### config.mk
export PLATFORM = asap7
export DESIGN_NAME = ps2_keycode_rx_flat
export DESIGN_NICKNAME = d
export VERILOG_FILES = /design/src/rtl/ps2_keycode_rx_if.sv /design/src/rtl/ps2_keycode_rx.sv /design/src/flat_wrapper.sv
export SDC_FILE = /design/constraint.sdc
export NUM_CORES = 1
export LEC_CHECK = 0
export ABC_AREA = 0
export BUFFER_PORTS_ARGS = -buffer_cell BUFx4_ASAP7_75t_R
export CORE_MARGIN = 2
export CORE_UTILIZATION = 40
export CORNER = TC
export DETAILED_ROUTE_END_ITERATION = 6
export SYNTH_ARGS = -nofsm -noshare
export SYNTH_HDL_FRONTEND = slang
export SYNTH_SLANG_ARGS = --single-unit
### constraint.sdc
# times in ps, capacitances in fF
create_clock -name clk -period 900 [get_ports clk]
set_input_delay 90 -clock clk [delete_from_list [all_inputs] [get_ports clk]]
set_output_delay 90 -clock clk [all_outputs]
set_load 1 [all_outputs]
### src/rtl/ps2_keycode_rx_if.sv
// rtl/ps2_keycode_rx_if.sv - PS/2 pin and keycode bus bundle for ps2_keycode_rx
//
// Purpose
//   Groups the raw PS/2 pins and the decoded keycode outputs into one bundle.
//   The slave modport is the receiver side, which reads the pins and drives
//   the keycode bus. The master modport is the environment side, which drives
//   the pins and consumes the keycode bus.
// Signals
//   ps2_clk    1   raw PS/2 clock from keyboard, asynchronous, idle high
//   ps2_data   1   raw PS/2 data from keyboard, asynchronous, idle high
//   keycode    16  {prior byte, last good byte}
//   key_valid  1   one-cycle pulse on keycode update
//   frame_err  1   one-cycle pulse on parity, stop or timeout error

`timescale 1ns/1ps

interface ps2_keycode_rx_if;
   logic        ps2_clk;
   logic        ps2_data;
   logic [15:0] keycode;
   logic        key_valid;
   logic        frame_err;

   modport master (
      output ps2_clk,
      output ps2_data,
      input  keycode,
      input  key_valid,
      input  frame_err
   );

   modport slave (
      input  ps2_clk,
      input  ps2_data,
      output keycode,
      output key_valid,
      output frame_err
   );
endinterface

### src/rtl/ps2_keycode_rx.sv
// rtl/ps2_keycode_rx.sv - PS/2 keyboard frame receiver producing a 16-bit keycode bus
//
// Purpose
//   The receiver synchronises and deglitches ps2_clk, and it synchronises
//   ps2_data. On each filtered falling edge it steps a start/data/parity/stop
//   state machine. Every good byte is shifted into keycode as
//   {previous byte, latest byte}.
//   A watchdog drops partial frames that stall.
// Parameters
//   FILTER_LEN   consecutive equal samples before the filtered clock follows
//   TIMEOUT_CYC  cycles without a filtered fall before a partial frame is dropped
// Ports
//   clk   in  system clock
//   rst   in  synchronous reset, active-high
//   bus   ps2_keycode_rx_if.slave (ps2_clk, ps2_data in; keycode, key_valid, frame_err out)

`timescale 1ns/1ps

module ps2_keycode_rx #(
   parameter int FILTER_LEN  = 8,
   parameter int TIMEOUT_CYC = 200000
) (
   input  logic                  clk,
   input  logic                  rst,
   ps2_keycode_rx_if.slave       bus
);

   localparam int FW  = $clog2(FILTER_LEN + 1);
   localparam int WDW = $clog2(TIMEOUT_CYC);

   typedef enum logic [1:0] {
      IDLE,
      DATA,
      PARITY,
      STOP
   } state_t;

   // ------------------------------------------------------------------
   // Input conditioning
   // ------------------------------------------------------------------
   logic          clk_meta;
   logic          clk_sync;
   logic          dat_meta;
   logic          dat_sync;
   logic          filt_clk;
   logic          filt_clk_d;
   logic [FW-1:0] filt_cnt;
   logic          fall;

   // All conditioning flops are preset high so that the line idles high
   // out of reset and no spurious fall occurs.
   always_ff @(posedge clk) begin
      if (rst) begin
         clk_meta   <= 1'b1;
         clk_sync   <= 1'b1;
         dat_meta   <= 1'b1;
         dat_sync   <= 1'b1;
         filt_clk   <= 1'b1;
         filt_clk_d <= 1'b1;
         filt_cnt   <= '0;
      end else begin
         clk_meta   <= bus.ps2_clk;
         clk_sync   <= clk_meta;
         dat_meta   <= bus.ps2_data;
         dat_sync   <= dat_meta;
         filt_clk_d <= filt_clk;
         // The counter tracks how many consecutive samples disagree with
         // the filtered level. Any agreeing sample restarts it, so a short
         // pulse never reaches the threshold.
         if (clk_sync == filt_clk) begin
            filt_cnt <= '0;
         end else if (filt_cnt == FW'(FILTER_LEN - 1)) begin
            filt_clk <= clk_sync;
            filt_cnt <= '0;
         end else begin
            filt_cnt <= filt_cnt + FW'(1);
         end
      end
   end

   assign fall = filt_clk_d & ~filt_clk;

   // ------------------------------------------------------------------
   // Frame state machine and watchdog
   // ------------------------------------------------------------------
   state_t         state_q,   state_n;
   logic [2:0]     bit_cnt_q, bit_cnt_n;
   logic [7:0]     sh_q,      sh_n;
   logic           par_ok_q,  par_ok_n;
   logic [WDW-1:0] wd_q,      wd_n;
   logic [15:0]    keycode_q, keycode_n;
   logic           key_valid_q, key_valid_n;
   logic           frame_err_q, frame_err_n;

   always_ff @(posedge clk) begin
      if (rst) begin
         state_q     <= IDLE;
         bit_cnt_q   <= '0;
         sh_q        <= '0;
         par_ok_q    <= 1'b0;
         wd_q        <= '0;
         keycode_q   <= '0;
         key_valid_q <= 1'b0;
         frame_err_q <= 1'b0;
      end else begin
         state_q     <= state_n;
         bit_cnt_q   <= bit_cnt_n;
         sh_q        <= sh_n;
         par_ok_q    <= par_ok_n;
         wd_q        <= wd_n;
         keycode_q   <= keycode_n;
         key_valid_q <= key_valid_n;
         frame_err_q <= frame_err_n;
      end
   end

   always_comb begin
      state_n     = state_q;
      bit_cnt_n   = bit_cnt_q;
      sh_n        = sh_q;
      par_ok_n    = par_ok_q;
      wd_n        = wd_q;
      keycode_n   = keycode_q;
      key_valid_n = 1'b0;
      frame_err_n = 1'b0;

      if (fall) begin
         // A fall always wins over a watchdog expiry in the same cycle.
         wd_n = '0;
         case (state_q)
            IDLE: begin
               if (!dat_sync) begin
                  state_n   = DATA;
                  bit_cnt_n = '0;
               end
            end
            DATA: begin
               // PS/2 sends the LSB first, so each new bit enters at the top.
               sh_n      = {dat_sync, sh_q[7:1]};
               bit_cnt_n = bit_cnt_q + 3'd1;
               if (bit_cnt_q == 3'd7) begin
                  state_n = PARITY;
               end
            end
            PARITY: begin
               par_ok_n = ^{sh_q, dat_sync};
               state_n  = STOP;
            end
            STOP: begin
               state_n = IDLE;
               if (dat_sync && par_ok_q) begin
                  keycode_n   = {keycode_q[7:0], sh_q};
                  key_valid_n = 1'b1;
               end else begin
                  frame_err_n = 1'b1;
               end
            end
            default: begin
               state_n = IDLE;
            end
         endcase
      end else if (state_q == IDLE) begin
         wd_n = '0;
      end else if (wd_q == WDW'(TIMEOUT_CYC - 1)) begin
         state_n     = IDLE;
         bit_cnt_n   = '0;
         wd_n        = '0;
         frame_err_n = 1'b1;
      end else begin
         wd_n = wd_q + WDW'(1);
      end
   end

   assign bus.keycode   = keycode_q;
   assign bus.key_valid = key_valid_q;
   assign bus.frame_err = frame_err_q;

endmodule
### src/flat_wrapper.sv
// flat-port wrapper written by rule: the top's interface ports become plain ports
module ps2_keycode_rx_flat 
#(
   parameter int FILTER_LEN  = 8,
   parameter int TIMEOUT_CYC = 200000
)
  (clk, rst, bus_ps2_clk, bus_ps2_data, bus_keycode, bus_key_valid, bus_frame_err);
  ps2_keycode_rx_if bus_i ();
  input  logic clk;
  input  logic rst;
  input wire logic [$bits(bus_i.ps2_clk)-1:0] bus_ps2_clk;
  input wire logic [$bits(bus_i.ps2_data)-1:0] bus_ps2_data;
  output wire logic [$bits(bus_i.keycode)-1:0] bus_keycode;
  output wire logic [$bits(bus_i.key_valid)-1:0] bus_key_valid;
  output wire logic [$bits(bus_i.frame_err)-1:0] bus_frame_err;
  assign bus_i.ps2_clk = bus_ps2_clk;
  assign bus_i.ps2_data = bus_ps2_data;
  assign bus_keycode = bus_i.keycode;
  assign bus_key_valid = bus_i.key_valid;
  assign bus_frame_err = bus_i.frame_err;
  ps2_keycode_rx #(.FILTER_LEN(FILTER_LEN), .TIMEOUT_CYC(TIMEOUT_CYC)) u_core (.clk(clk), .rst(rst), .bus(bus_i));
endmodule
### asap7_excerpts/config.mk
# Excerpt of asap7/config.mk
# The design's config.mk overrides what is set with ?=.
export DONT_USE_CELLS          = *x1p*_ASAP7* *xp*_ASAP7*
export DONT_USE_CELLS          += SDF* ICG*
export IO_PLACER_H             ?= M4
export IO_PLACER_V             ?= M5
export MIN_ROUTING_LAYER       ?= M2
export MIN_CLK_ROUTING_LAYER   ?= M4
export MAX_ROUTING_LAYER       ?= M7
### asap7_excerpts/tech.lef
# Excerpt of asap7/lef/asap7_tech_1x_201209.lef
LAYER M1
  TYPE ROUTING ;
  DIRECTION VERTICAL ;
  PITCH 0.036 ;
  WIDTH 0.018 ;
END M1
LAYER M2
  TYPE ROUTING ;
  DIRECTION HORIZONTAL ;
  WIDTH 0.018 ;
  PITCH 0.045 0.036 ;
END M2
LAYER M3
  TYPE ROUTING ;
  DIRECTION VERTICAL ;
  PITCH 0.036 ;
  WIDTH 0.018 ;
END M3
LAYER M4
  TYPE ROUTING ;
  DIRECTION HORIZONTAL ;
  PITCH 0.048 ;
  WIDTH 0.024 ;
END M4
LAYER M5
  TYPE ROUTING ;
  DIRECTION VERTICAL ;
  PITCH 0.048 ;
  WIDTH 0.024 ;
END M5
LAYER M6
  TYPE ROUTING ;
  DIRECTION HORIZONTAL ;
  PITCH 0.064 ;
  WIDTH 0.032 ;
END M6
LAYER M7
  TYPE ROUTING ;
  DIRECTION VERTICAL ;
  PITCH 0.064 ;
  WIDTH 0.032 ;
  TYPE ROUTING ;
  DIRECTION VERTICAL ;
END M7
# Excerpt of asap7/lef/asap7sc7p5t_28_R_1x_220121a.lef
SITE asap7sc7p5t
  CLASS CORE ;
  SIZE 0.054 BY 0.270 ;
END asap7sc7p5t
### asap7_excerpts/setRC.tcl
# Excerpt of asap7/setRC.tcl
# kohm/um and fF/um, for estimates until the routed wires are extracted.
set_layer_rc -layer M2 -resistance 4.62311E-02 -capacitance 1.84542E-01
set_layer_rc -layer M3 -resistance 3.63251E-02 -capacitance 1.53955E-01
set_layer_rc -layer M4 -resistance 2.03083E-02 -capacitance 1.89434E-01
set_layer_rc -layer M5 -resistance 1.93005E-02 -capacitance 1.71593E-01
set_layer_rc -layer M6 -resistance 1.18619E-02 -capacitance 1.76146E-01
set_layer_rc -layer M7 -resistance 1.25311E-02 -capacitance 1.47030E-01
set_wire_rc -signal -resistance 3.23151E-02 -capacitance 1.73323E-01
set_wire_rc -clock -resistance 5.13971E-02 -capacitance 1.44549E-01
### asap7_excerpts/cells.lib
/* Excerpt of the cell library that the flow read, with its values unchanged. Cells: for some kinds
   of gate, the type with the most instances after synthesis (run 1). Some cells of the worst setup
   path after synthesis (run 1) are included. Delay tables are given for some arcs of that path, cut
   to the rows and columns near its slews and loads. Where several tables fit an arc's edges, the
   slowest sets its delay; tables that set no delay on this path are left out. The other tables are
   samples, cut to their first index points. Units and nominal conditions, the same in each file,
   are given once. Everything else is left out. */
/* asap7/lib/NLDM/asap7sc7p5t_INVBUF_RVT_TT_nldm_220122.lib.gz */
library (asap7sc7p5t_INVBUF_RVT_TT_nldm_211120) {
  delay_model : table_lookup;
  capacitive_load_unit (1,ff);
  leakage_power_unit : "1pW";
  time_unit : "1ps";
  voltage_unit : "1V";
  nom_temperature : 25;
  nom_voltage : 0.7;
  operating_conditions (PVT_0P7V_25C) {
    process : 1;
    temperature : 25;
    voltage : 0.7;
  }
  lu_table_template (delay_template_7x7_x1) {
    variable_1 : input_net_transition;
    variable_2 : total_output_net_capacitance;
  }
  cell (BUFx3_ASAP7_75t_R) {
    area : 0.08748;
    pin (Y) {
      direction : output;
      function : "A";
      timing () {
        related_pin : "A";
        timing_sense : positive_unate;
        timing_type : combinational;
        cell_fall (delay_template_7x7_x1) {
          index_1 ("10, 20");
          index_2 ("2.88, 5.76");
          values ( \
            "20.5664, 24.3236", \
            "24.2364, 27.9728" \
          );
        }
      }
    }
    pin (A) {
      direction : input;
      capacitance : 0.62959;
      rise_capacitance : 0.62959;
      fall_capacitance : 0.629566;
    }
  }
  cell (INVx1_ASAP7_75t_R) {
    area : 0.04374;
    leakage_power () {
      value : 51.1588;
    }
    pin (Y) {
      direction : output;
      function : "!A";
    }
    pin (A) {
      direction : input;
      capacitance : 0.619928;
      rise_capacitance : 0.619928;
      fall_capacitance : 0.619647;
    }
  }
}
/* asap7/lib/NLDM/asap7sc7p5t_SEQ_RVT_TT_nldm_220123.lib */
library (asap7sc7p5t_SEQ_RVT_TT_nldm_220123) {
  power_lut_template (passive_power_template_7x1) {
    variable_1 : input_transition_time;
  }
  cell (DFFHQNx1_ASAP7_75t_R) {
    area : 0.2916;
    leakage_power () {
      value : 229.737;
    }
    pin (QN) {
      direction : output;
      function : "IQN";
    }
    pin (CLK) {
      direction : input;
      capacitance : 0.474736;
      rise_capacitance : 0.474467;
      fall_capacitance : 0.474736;
      internal_power () {
        when : "(!D * !QN)";
        fall_power (passive_power_template_7x1) {
          index_1 ("5, 10");
          values ( \
            "0.573837, 0.570405" \
          );
        }
      }
    }
    pin (D) {
      direction : input;
      capacitance : 0.558822;
      rise_capacitance : 0.558822;
      fall_capacitance : 0.555706;
    }
    ff (IQN,IQNN) {
      clocked_on : "CLK";
      next_state : "!D";
    }
  }
}
/* asap7/lib/NLDM/asap7sc7p5t_SIMPLE_RVT_TT_nldm_211120.lib.gz */
library (asap7sc7p5t_SIMPLE_RVT_TT_nldm_211120) {
  lu_table_template (delay_template_7x7_x1) {
    variable_1 : input_net_transition;
    variable_2 : total_output_net_capacitance;
  }
  cell (AND2x4_ASAP7_75t_R) {
    area : 0.1458;
    pin (Y) {
      direction : output;
      function : "(A * B)";
      timing () {
        related_pin : "B";
        timing_sense : positive_unate;
        timing_type : combinational;
        cell_rise (delay_template_7x7_x1) {
          index_1 ("10, 20");
          index_2 ("2.88, 5.76, 11.52");
          values ( \
            "20.1789, 23.7591, 30.0405", \
            "23.3771, 26.9482, 33.2286" \
          );
        }
      }
    }
    pin (A) {
      direction : input;
      capacitance : 1.02282;
      rise_capacitance : 1.02282;
      fall_capacitance : 1.00014;
    }
    pin (B) {
      direction : input;
      capacitance : 0.986417;
      rise_capacitance : 0.98545;
      fall_capacitance : 0.986417;
    }
  }
  cell (NAND2x1_ASAP7_75t_R) {
    area : 0.08748;
    leakage_power () {
      value : 91.2355;
    }
    pin (Y) {
      direction : output;
      function : "(!A) + (!B)";
    }
    pin (A) {
      direction : input;
      capacitance : 0.990183;
      rise_capacitance : 0.990183;
      fall_capacitance : 0.953971;
    }
    pin (B) {
      direction : input;
      capacitance : 0.990331;
      rise_capacitance : 0.988843;
      fall_capacitance : 0.990331;
    }
  }
  cell (OR4x2_ASAP7_75t_R) {
    area : 0.11664;
    pin (Y) {
      direction : output;
      function : "(A) + (B) + (C) + (D)";
      timing () {
        related_pin : "C";
        timing_sense : positive_unate;
        timing_type : combinational;
        cell_fall (delay_template_7x7_x1) {
          index_1 ("5, 10, 20, 40");
          index_2 ("2.88, 5.76, 11.52");
          values ( \
            "49.4494, 56.8779, 68.85", \
            "50.5605, 57.9563, 69.9492", \
            "52.5477, 59.9689, 71.9651", \
            "56.399, 63.8025, 75.8111" \
          );
        }
      }
    }
    pin (A) {
      direction : input;
      capacitance : 0.594252;
      rise_capacitance : 0.594252;
      fall_capacitance : 0.593237;
    }
    pin (B) {
      direction : input;
      capacitance : 0.551577;
      rise_capacitance : 0.539858;
      fall_capacitance : 0.551577;
    }
    pin (C) {
      direction : input;
      capacitance : 0.548324;
      rise_capacitance : 0.536945;
      fall_capacitance : 0.548324;
    }
    pin (D) {
      direction : input;
      capacitance : 0.565738;
      rise_capacitance : 0.553435;
      fall_capacitance : 0.565738;
    }
  }
  cell (XOR2x2_ASAP7_75t_R) {
    area : 0.16038;
    pin (Y) {
      direction : output;
      function : "(A * !B) + (!A * B)";
      timing () {
        related_pin : "B";
        timing_sense : negative_unate;
        timing_type : combinational;
        when : "A";
        cell_rise (delay_template_7x7_x1) {
          index_1 ("10, 20");
          index_2 ("1.44, 2.88");
          values ( \
            "34.2749, 38.0655", \
            "37.7394, 41.5295" \
          );
        }
      }
    }
    pin (A) {
      direction : input;
      capacitance : 0.920837;
      rise_capacitance : 0.839147;
      fall_capacitance : 0.920837;
    }
    pin (B) {
      direction : input;
      capacitance : 0.972031;
      rise_capacitance : 0.972031;
      fall_capacitance : 0.964337;
    }
  }
}
* The excerpt's cells in the synthesized netlist (run 1)
Cells by type:
- DFFHQNx1 | number 60, area 17.496 um^2
- NAND2x1 | number 45, area 3.937 um^2
- INVx1 | number 42, area 1.837 um^2
- XOR2x2 | number 4, area 0.642 um^2
- AND2x4 | number 1, area 0.146 um^2
- OR4x2 | number 1, area 0.117 um^2
- BUFx3 | number 1, area 0.087 um^2
- types not in the excerpt (18) | number 130, area 13.122 um^2
- all cells | number 284, area 37.383 um^2

* Slew, load and delay along the worst setup path after synthesis (run 1)
No wires, ideal clock.
Launch: kind register to register, launch clock arrival 0.0 ps
Arcs:
- DFFHQNx1 | timing arc CLK->QN, transitions rise->fall, slew at the input 0.0 ps, fanout 5, load 3.71 fF, cell delay 60.8 ps
- OR5x1 | timing arc A->Y, transitions fall->fall, slew at the input 40.2 ps, fanout 1, load 0.63 fF, cell delay 44.6 ps
- BUFx3 | timing arc A->Y, transitions fall->fall, slew at the input 15.6 ps, fanout 8, load 4.76 fF, cell delay 25.1 ps
- OR4x2 | timing arc C->Y, transitions fall->fall, slew at the input 15.4 ps, fanout 7, load 4.27 fF, cell delay 55.2 ps
- OR4x1 | timing arc C->Y, transitions fall->fall, slew at the input 27.5 ps, fanout 2, load 1.51 fF, cell delay 44.9 ps
- XOR2x2 | timing arc B->Y, transitions fall->rise, slew at the input 20.0 ps, fanout 1, load 0.99 fF, cell delay 36.5 ps
- AND2x4 | timing arc B->Y, transitions rise->rise, slew at the input 10.8 ps, fanout 1, load 0.56 fF, cell delay 17.6 ps
At the end point: arrival 284.6 ps, data required time 885.0 ps, path slack 600.4 ps

==> flow_summary.yaml, run 1 <==
outcome:
  outcome: "complete, no violations"
worst_setup_path:
  crit_required_ps: 946
  cp_data_arrival_time_ps: 394
  cp_top_family: "simple AND/OR/NAND/NOR gates"
  crit_chain: "INVx1, AND4x1, AND3x1, OA211x2"
  slowest_delay_ps: 130
  setup.worst_path.end_class: "flip-flop"
  worstSetupPathType: "flip-flop to flip-flop"
  crit_slowest_cell: "AND3x1"
  crit_fanout: 33
  crit_path_start_kind: "flip-flop"
  path_buf_inv: 1
power:
  p_per_area_mw_per_mm2: 2880
  ir_drop_mv: 0.691
  p_leak_nw: 40.4
floorplanning:
  ios: 22
  die_y_um: 13.7
  start_util: 0.412
  dieArea_um2: 187
  rows: 35
  core_area_um2: 90.8
  die_x_um: 13.7
clocking:
  cts_setup_buffers: 0
  hold_buffers: 0
  cts_made_buffers: 9
  cts_max_level: 3
  cts_root_buffer: "BUFx2"
  cts_tree: "done"
  clk_pin_slew_worst_paths_ps: 26
  clock_sinks: 60
  clockBufferDepth: 2
  clkLatencyLatePin_ps: 60
  post_cts_resized: 0
synthesis:
  ys_warn_count: 1
  synth_seq_cells: 60
  syn-num-nets: 288
  synth_cells: 284
  yosysSeqAreaShare: 0.468
  synth_area_um2: 37.4
  synth.distinct_cells: 25
  ys.flop_type: "DFFHQNx1"
  avgSynthCellArea_um2: 0.132
  synthArstFlopShare: 0
grt:
  grt.total_usage: 0.0377
  grt_pass1_wl_um: 908
  grt_max_degree: 41
  first_global_vias: 2046
  grt-ovfl-total: 0
sta:
  fin_crit_sh: 0.386
  setup_tns_ps: 0
  skew_ps: 4.62
  tightest_slew_ps: 257
  final-hold-violation-count: 0
  max_freq_ghz: 2.88
  fin_crit_ps: 348
  rsz0062_at_grt: "no"
  max_slew_margin: 0.196
  final_max_slew_viol_count: 0
  setup_viol: 0
final_layout:
  drive_gt1_frac: 0.296
  finish.utilization: 0.457
  synthToLayoutAreaGrowth_pct: 11.1
  layout_common_cells: "DFFHQNx1, NAND2x1, INVx1"
  nNetsFinal: 307
  mostFrequentLayoutCell: "DFFHQNx1"
  antenna_cells: 0
routing:
  post-route-drc-count: 0
  drt-total-wl_um: 551
  wl_per_cell_um: 1.47
  drtAntennaViolNets: 0
  num_vias: 2311
  firstDrtPassIters: 3
  viasPerCell: 6.18
  first_iter_violations: 111
place:
  dp_hpwl_um: 391
  io_buffers: 21
  place.gp.congestion: 0.544
hold_path:
  hp-class: "flip-flop to flip-flop"
job:
  maxCapViolCount: 0
-- layout make-up --
type                            instances  area [µm²]
Tap cell                               70        2.04
Fill cell                             477        49.3
Sequential cell                        60        17.5
Timing Repair Buffer                   21        2.14
Inverter                               42        1.84
Multi-Input combinational cell        169        17.1
Clock buffer                           12       0.919
-- through the flow --
stage | setup slack (ps) | instance area [µm²] | instances | total power [mW] | hold WS [ps]
final | 552 | 41.5 | 374 | 0.120 | 45.7
after global routing | 534 | 41.5 | 374 | 0.123 | 47.2
after global placement | 558 | 40.6 | 362 | 0.0844 | 46.0
after detailed placement | 554 | 40.6 | 362 | 0.0844 | 46.5
after CTS | 554 | 41.5 | 374 | 0.121 | 45.9
after floorplan | 600 | 37.4 | 284 | 0.0839 | 45.7
-- power breakdown --
part	internal (mW)	leakage, nW	switching, mW	total [mW]
Sequential	0.0785	13.1	0.000220	0.0788
Combinational	0.000978	26.4	0.00115	0.00215
Clock	0.0142	0.887	0.0246	0.0388
Total	0.0937	40.4	0.0260	0.120
-- routing by layer --
| metal | global-route usage | vias to the layer above | routed length, µm |
|---|---|---|---|
| M7 | 0 | - | 0 |
| M6 | 0 | 0 | 0 |
| M5 | 0.0192 | 0 | 17 |
| M4 | 0.0136 | 24 | 30 |
| M3 | 0.0658 | 66 | 249 |
| M2 | 0.0874 | 1239 | 253 |
| M1 | - | 982 | - |
-- flip-flops by register name (all words and copies together), names as in the netlist --
signal and cells:
u_core.wd_q 18, u_core.bus.keycode 16, u_core.sh_q 8, u_core.filt_cnt 4, u_core.bit_cnt_q 3, u_core.state_q 2, u_core.bus.frame_err 1, u_core.bus.key_valid 1
u_core.clk_meta 1, u_core.clk_sync 1, u_core.dat_meta 1, u_core.dat_sync 1, u_core.filt_clk 1, u_core.filt_clk_d 1, u_core.par_ok_q 1
-- synthesized netlist by cell type (all sizes together) (3+ instances only) --
| library cell | instances | area share |
|---|---|---|
| AND4 | 3 | 0.0082 |
| NAND2 | 45 | 0.11 |
| OA211 | 27 | 0.084 |
| OR4 | 8 | 0.022 |
| INV | 42 | 0.049 |
| BUF | 13 | 0.026 |
| XNOR2 | 8 | 0.034 |
| OR3 | 15 | 0.035 |
| OAI21 | 4 | 0.012 |
| AND3 | 27 | 0.064 |
| AO21 | 4 | 0.0094 |
| AND2 | 6 | 0.016 |
| DFFHQN | 60 | 0.47 |
| OR2 | 8 | 0.019 |
| XOR2 | 4 | 0.017 |
| AO32 | 4 | 0.012 |
-- worst paths after layout --
check / end / start / slack (ps) / depth (start not counted)
worst max-delay path: u_core.bus.keycode[4] / u_core.state_q[0] / 552 / 4
worst min-delay path: u_core.dat_sync / u_core.dat_meta / 46 / 1
worst max register to register: u_core.bus.keycode[4] / u_core.state_q[0] / 552 / 4
worst min register to register: u_core.dat_sync / u_core.dat_meta / 46 / 1
-- logic make-up after synthesis --
| family | synth area share |
|---|---|
| AO/OA/AOI/OAI | 0.131 |
| XOR/XNOR | 0.0515 |
| buffers and inverters | 0.0749 |
| flip-flops | 0.468 |
| AND/OR/NAND/NOR | 0.274 |
Power figures use the tool's default switching activity.
==> inputs of run 2 (changes only) <==
Settings changed: ABC_AREA 0 to 1.
Clock period 900 ps to 280 ps, I/O delays scaled along.
==> flow_summary.yaml, run 2 <==
worst_setup_path:
  crit_path_start_kind: "flip-flop"
  setup.worst_path.start: "u_core.wd_q[8]"
  rr_startpoint: "u_core.wd_q[8]"
  ff2ff_setup_slack_ps: 21
  cp_data_arrival_time_ps: 309
  crit_fanout: 14
  setup.worst_path.end_class: "flip-flop"
  r2r-end: "u_core.wd_q[15]"
  crit_required_ps: 330
  worstSetupPathType: "flip-flop to flip-flop"
  reg2reg_depth: 8
  worstSetupEndpoint: "u_core.wd_q[15]"
sta:
  setup_viol: 0
  fin_crit_sh: 0.923
  final-hold-violation-count: 0
  tightest_slew_ps: 62.7
  rsz0062_at_grt: "no"
  skew_ps: 6.12
  max_slew_margin: 0.804
  max_freq_ghz: 3.87
  fin_crit_ps: 259
  setup_tns_ps: 0
  final_max_slew_viol_count: 0
clocking:
  cts_setup_buffers: 0
  cts_tree: "done"
  clkLatencyLatePin_ps: 62
  clockBufferDepth: 2
  hold_buffers: 3
  clock_sinks: 60
  clk_pin_slew_worst_paths_ps: 33
  cts_max_level: 3
  cts_root_buffer: "BUFx2"
  cts_made_buffers: 9
  post_cts_resized: 0
place:
  dpl_cell_area_um2: 43.9
  place.gp.congestion: 0.500
  io_buffers: 21
  dp_hpwl_um: 418
  dp_cells: 397
floorplanning:
  ios: 22
  start_util: 0.415
  rows: 36
  die_x_um: 14.0
  dieArea_um2: 196
  die_y_um: 14.0
  core_area_um2: 96.6
job:
  maxCapViolCount: 0
final_layout:
  final_area_um2: 45.5
  regArea_um2: 17.5
  largest-register: "u_core.wd_q"
  nNetsFinal: 343
  finish.utilization: 0.471
  layout_common_cells: "DFFHQNx1, INVx1, NAND2x1"
  largest_reg_flops: 18
  multiInputGateArea_um2: 18.9
  fin_cells: 416
  fillers: 496
  mostFrequentLayoutCell: "DFFHQNx1"
  antenna_cells: 0
  drive_gt1_frac: 0.340
  synthToLayoutAreaGrowth_pct: 13.5
power:
  p_int_uw: 324
  swShare: 0.233
  p_per_area_mw_per_mm2: 9280
  comb_power_share: 0.022
  power.share.sequential: 0.599
  p_sw_uw: 98.1
  p_leak_nw: 44.3
  ir_drop_mv: 2.40
  power.share.clock: 0.379
routing:
  wl_m2_um: 260
  drtAntennaViolNets: 0
  wl_per_cell_um: 1.34
  route.m4.wl_um: 31
  drt-total-wl_um: 559
  firstDrtPassIters: 2
  wl_m3_um: 252
  viasPerCell: 5.67
  num_vias: 2360
  post-route-drc-count: 0
  first_iter_violations: 24
grt:
  grt_pass1_wl_um: 982
  grt-ovfl-total: 0
  grt.total_usage: 0.0379
  first_global_vias: 2274
  grt_max_degree: 34
synthesis:
  avgSynthCellArea_um2: 0.130
  ys_top_cells_by_area: "DFFHQNx1, NAND2x1, INVx1, OA21x2, OA211x2"
  ys_top_cells_by_count: "DFFHQNx1, INVx1, NAND2x1"
  synth_top_area_cell: "DFFHQNx1"
  synthArstFlopShare: 0
  syn-num-nets: 311
  yosysSeqAreaShare: 0.437
  synth.most_common_cell: "DFFHQNx1"
  ys_warn_count: 1
  synth.distinct_cells: 27
  synth_seq_cells: 60
  synth.top_cell.area_share: 0.437
  synth_cells: 307
  synth_area_um2: 40.1
  ys.flop_type: "DFFHQNx1"
outcome:
  outcome: "complete, no violations"
hold_path:
  hp-class: "primary input to flip-flop"
## run 2: changes by cell type in the layout (fill, tap and decap cells not counted), moves of 9 or more
cell | previous run | this run
AND3x1 | 26 | 16
OA21x2 | 2 | 21
OR3x1 | 15 | 4
OA211x2 | 27 | 16
NOR2x1 | 1 | 21
INVx1 | 42 | 51
AOI21x1 | 0 | 9
## run 2: routing by layer
| metal | global-route usage | share of wire | vias to the layer above |
|---|---|---|---|
| M3 | 0.0689 | 0.45 | 53 |
| M4 | 0.0145 | 0.055 | 17 |
| M5 | 0.0163 | 0.027 | 0 |
| M2 | 0.0863 | 0.47 | 1262 |
| M7 | 0 | 0 | - |
| M6 | 0 | 0 | 0 |
| M1 | - | - | 1028 |
## run 2: worst min-delay path by stage
stage          slack, ps  cells past startpoint            start                   to
3_5_place_dp          46                      1  u_core.dat_meta      u_core.dat_sync
4_1_cts                3                      3              rst  u_core.bit_cnt_q[2]
6_report               3                      3              rst  u_core.bit_cnt_q[2]
2_1_floorplan         38                      1      bus_ps2_clk      u_core.clk_meta
5_1_grt                3                      3              rst    u_core.state_q[1]
3_3_place_gp          46                      1  u_core.clk_meta      u_core.clk_sync
## run 2: metrics by stage
stage	hold WS, ps	power (mW)	setup WS, ps
after floorplan	38.1	0.271	23.5
after global placement	46.0	0.273	27.0
after detailed placement	46.1	0.273	23.3
after CTS	2.77	0.425	20.3
after global routing	2.52	0.434	5.98
final	3.45	0.422	21.5
## run 2: cell families (layout without fill, tap and decap cells)
| kind of cell | Yosys count | count (layout) | synth area share |
|---|---|---|---|
| buf+inv | 65 | 102 | 0.0917 |
| compound gates | 62 | 62 | 0.171 |
| xor+xnor | 11 | 11 | 0.0440 |
| flops | 60 | 60 | 0.437 |
| simple gates | 109 | 109 | 0.257 |
## run 2: cell type report
type / instances / share of cell area
multi-input combinational: 182 / 0.415
sequential: 60 / 0.385
timing repair buffer: 31 / 0.0680
inverter: 55 / 0.0555
tap: 72 / 0.0462
clock buffer: 13 / 0.0256
clock inverter: 3 / 0.00481
## run 2: worst max-delay path: stages, from the launching register on
cell	delay (ps)
DFFHQNx1	67
INVx1	20
NAND2x1	18
NOR2x1	13
NAND2x1	15
NOR3x1	24
NOR2x2	38
AND2x2	31
OA21x2	21
## run 2: power groups by stage
stage	sequential, mW	combinational, mW	clock (mW)
floorplan	0.264	0.00682	0
global placement	0.264	0.00862	0
detailed placement	0.264	0.00862	0
CTS	0.253	0.00932	0.163
global route	0.253	0.00975	0.172
finish	0.253	0.00914	0.160
==> inputs of run 3 (changes only) <==
Settings changed: CORE_UTILIZATION 40 to 45, PLACE_DENSITY set to 0.67.
==> flow_summary.yaml, run 3 (synthesis results as in run 2) <==
job:
  maxCapViolCount: 0
power:
  p_int_uw: 324
  p_leak_nw: 44.4
  swShare: 0.232
  ir_drop_mv: 2.48
  p_per_area_mw_per_mm2: 9290
  p_sw_uw: 98.1
  power.share.sequential: 0.599
  power.share.clock: 0.379
  comb_power_share: 0.022
worst_setup_path:
  crit_slowest_cell: "DFFHQNx1"
  setup.worst_path.end_class: "flip-flop"
  reg2reg_depth: 8
  setup.worst_path.start: "u_core.wd_q[8]"
  path_buf_inv: 1
  crit_top_cell: "NAND2x1"
  cp_top_family: "simple AND/OR/NAND/NOR gates"
  worstSetupEndpoint: "u_core.wd_q[15]"
  path_depth: 8
  crit_chain: "INVx1, NAND2x1, NOR2x1, NAND2x1, NOR3x1, NOR2x2, AND2x2, OA21x2"
  crit_required_ps: 330
  rr_startpoint: "u_core.wd_q[8]"
  cp_data_arrival_time_ps: 312
  ff2ff_setup_slack_ps: 18
  worstSetupPathType: "flip-flop to flip-flop"
  crit_fanout: 14
  slowest_delay_ps: 67
  crit_path_start_kind: "flip-flop"
  r2r-end: "u_core.wd_q[15]"
sta:
  tightest_slew_ps: 61.6
  max_freq_ghz: 3.82
  final_max_slew_viol_count: 0
  setup_viol: 0
  fin_crit_ps: 262
  max_slew_margin: 0.807
  final-hold-violation-count: 0
  skew_ps: 6.03
  rsz0062_at_grt: "no"
  setup_tns_ps: 0
  whs_ps: 8.78
  fin_crit_sh: 0.936
clocking:
  clkLatencyLatePin_ps: 62
  cts_root_buffer: "BUFx2"
  clk_pin_slew_worst_paths_ps: 31
  post_cts_resized: 0
  cts_tree: "done"
  cts_made_buffers: 9
  cts_max_level: 3
  clockBufferDepth: 2
  hold_buffers: 3
  clock_sinks: 60
  cts_setup_buffers: 0
final_layout:
  layout_common_cells: "DFFHQNx1, INVx1, NAND2x1"
  synthToLayoutAreaGrowth_pct: 13.5
  finish.utilization: 0.530
  nNetsFinal: 345
  largest_reg_flops: 18
  mostFrequentLayoutCell: "DFFHQNx1"
  antenna_cells: 0
  drive_gt1_frac: 0.344
  largest-register: "u_core.wd_q"
  fin_cells: 414
floorplanning:
  rows: 34
  dieArea_um2: 180
  ios: 22
  start_util: 0.467
  die_x_um: 13.4
  core_area_um2: 85.8
  die_y_um: 13.4
routing:
  viasPerCell: 5.70
  drt-total-wl_um: 554
  post-route-drc-count: 0
  num_vias: 2360
  drtAntennaViolNets: 0
  firstDrtPassIters: 3
  wl_per_cell_um: 1.34
  first_iter_violations: 59
place:
  place.gp.congestion: 0.542
  dp_cells: 394
  io_buffers: 21
  dp_hpwl_um: 401
grt:
  grt_max_degree: 34
  first_global_vias: 2270
  grt_pass1_wl_um: 978
  grt-ovfl-total: 0
  grt.total_usage: 0.0408
hold_path:
  min-delay-start: "bus_ps2_data"
  hp-class: "primary input to flip-flop"
outcome:
  outcome: "complete, no violations"
run 3: worst min-delay path: stages:
cell	delay, ps
BUFx2	15
BUFx4	24
OR2x2	22
run 3: area by class of cell:
cell class / count / area (µm²)
fill: 463 / 40.3
sequential: 60 / 17.5
tap: 68 / 1.98
inverter: 55 / 2.52
timing repair buffer: 33 / 3.19
clock buffer: 13 / 1.17
clock inverter: 3 / 0.219
multi-input combinational: 182 / 18.9
run 3: how the worst min path moves through the flow:
| stage | end | slack [ps] | depth (start not counted) |
|---|---|---|---|
| after floorplan | u_core.clk_meta | 38 | 1 |
| after global placement | u_core.clk_sync | 46 | 1 |
| after detailed placement | u_core.dat_sync | 46 | 1 |
| after CTS | u_core.bit_cnt_q[2] | 0.05 | 3 |
| after global routing | u_core.clk_meta | 3 | 3 |
| final | u_core.dat_meta | 9 | 3 |
run 3: power groups by stage:
stage / Combinational (mW) / Sequential (mW) / Clock [mW]
2_1_floorplan: 0.00682 / 0.264 / 0
3_3_place_gp: 0.00849 / 0.264 / 0
3_5_place_dp: 0.00849 / 0.264 / 0
4_1_cts: 0.00920 / 0.253 / 0.163
5_1_grt: 0.00993 / 0.253 / 0.171
6_report: 0.00934 / 0.253 / 0.160
run 3: per-stage QoR:
stage | instance area [µm²] | setup WS (ps) | total power, mW
global placement | 43.8 | 25.3 | 0.273
finish | 45.5 | 18.0 | 0.422
CTS | 45.4 | 17.6 | 0.425
detailed placement | 43.8 | 20.7 | 0.273
global route | 45.5 | 3.87 | 0.434
floorplan | 40.1 | 23.5 | 0.271
run 3: layer usage:
metal / track usage / vias to the layer above / wire (µm)
M6: 0 / 0 / 0
M2: 0.0919 / 1238 / 253
M5: 0.0144 / 0 / 12
M1: - / 1032 / -
M7: 0 / - / 0
M3: 0.0743 / 66 / 253
M4: 0.0195 / 24 / 34
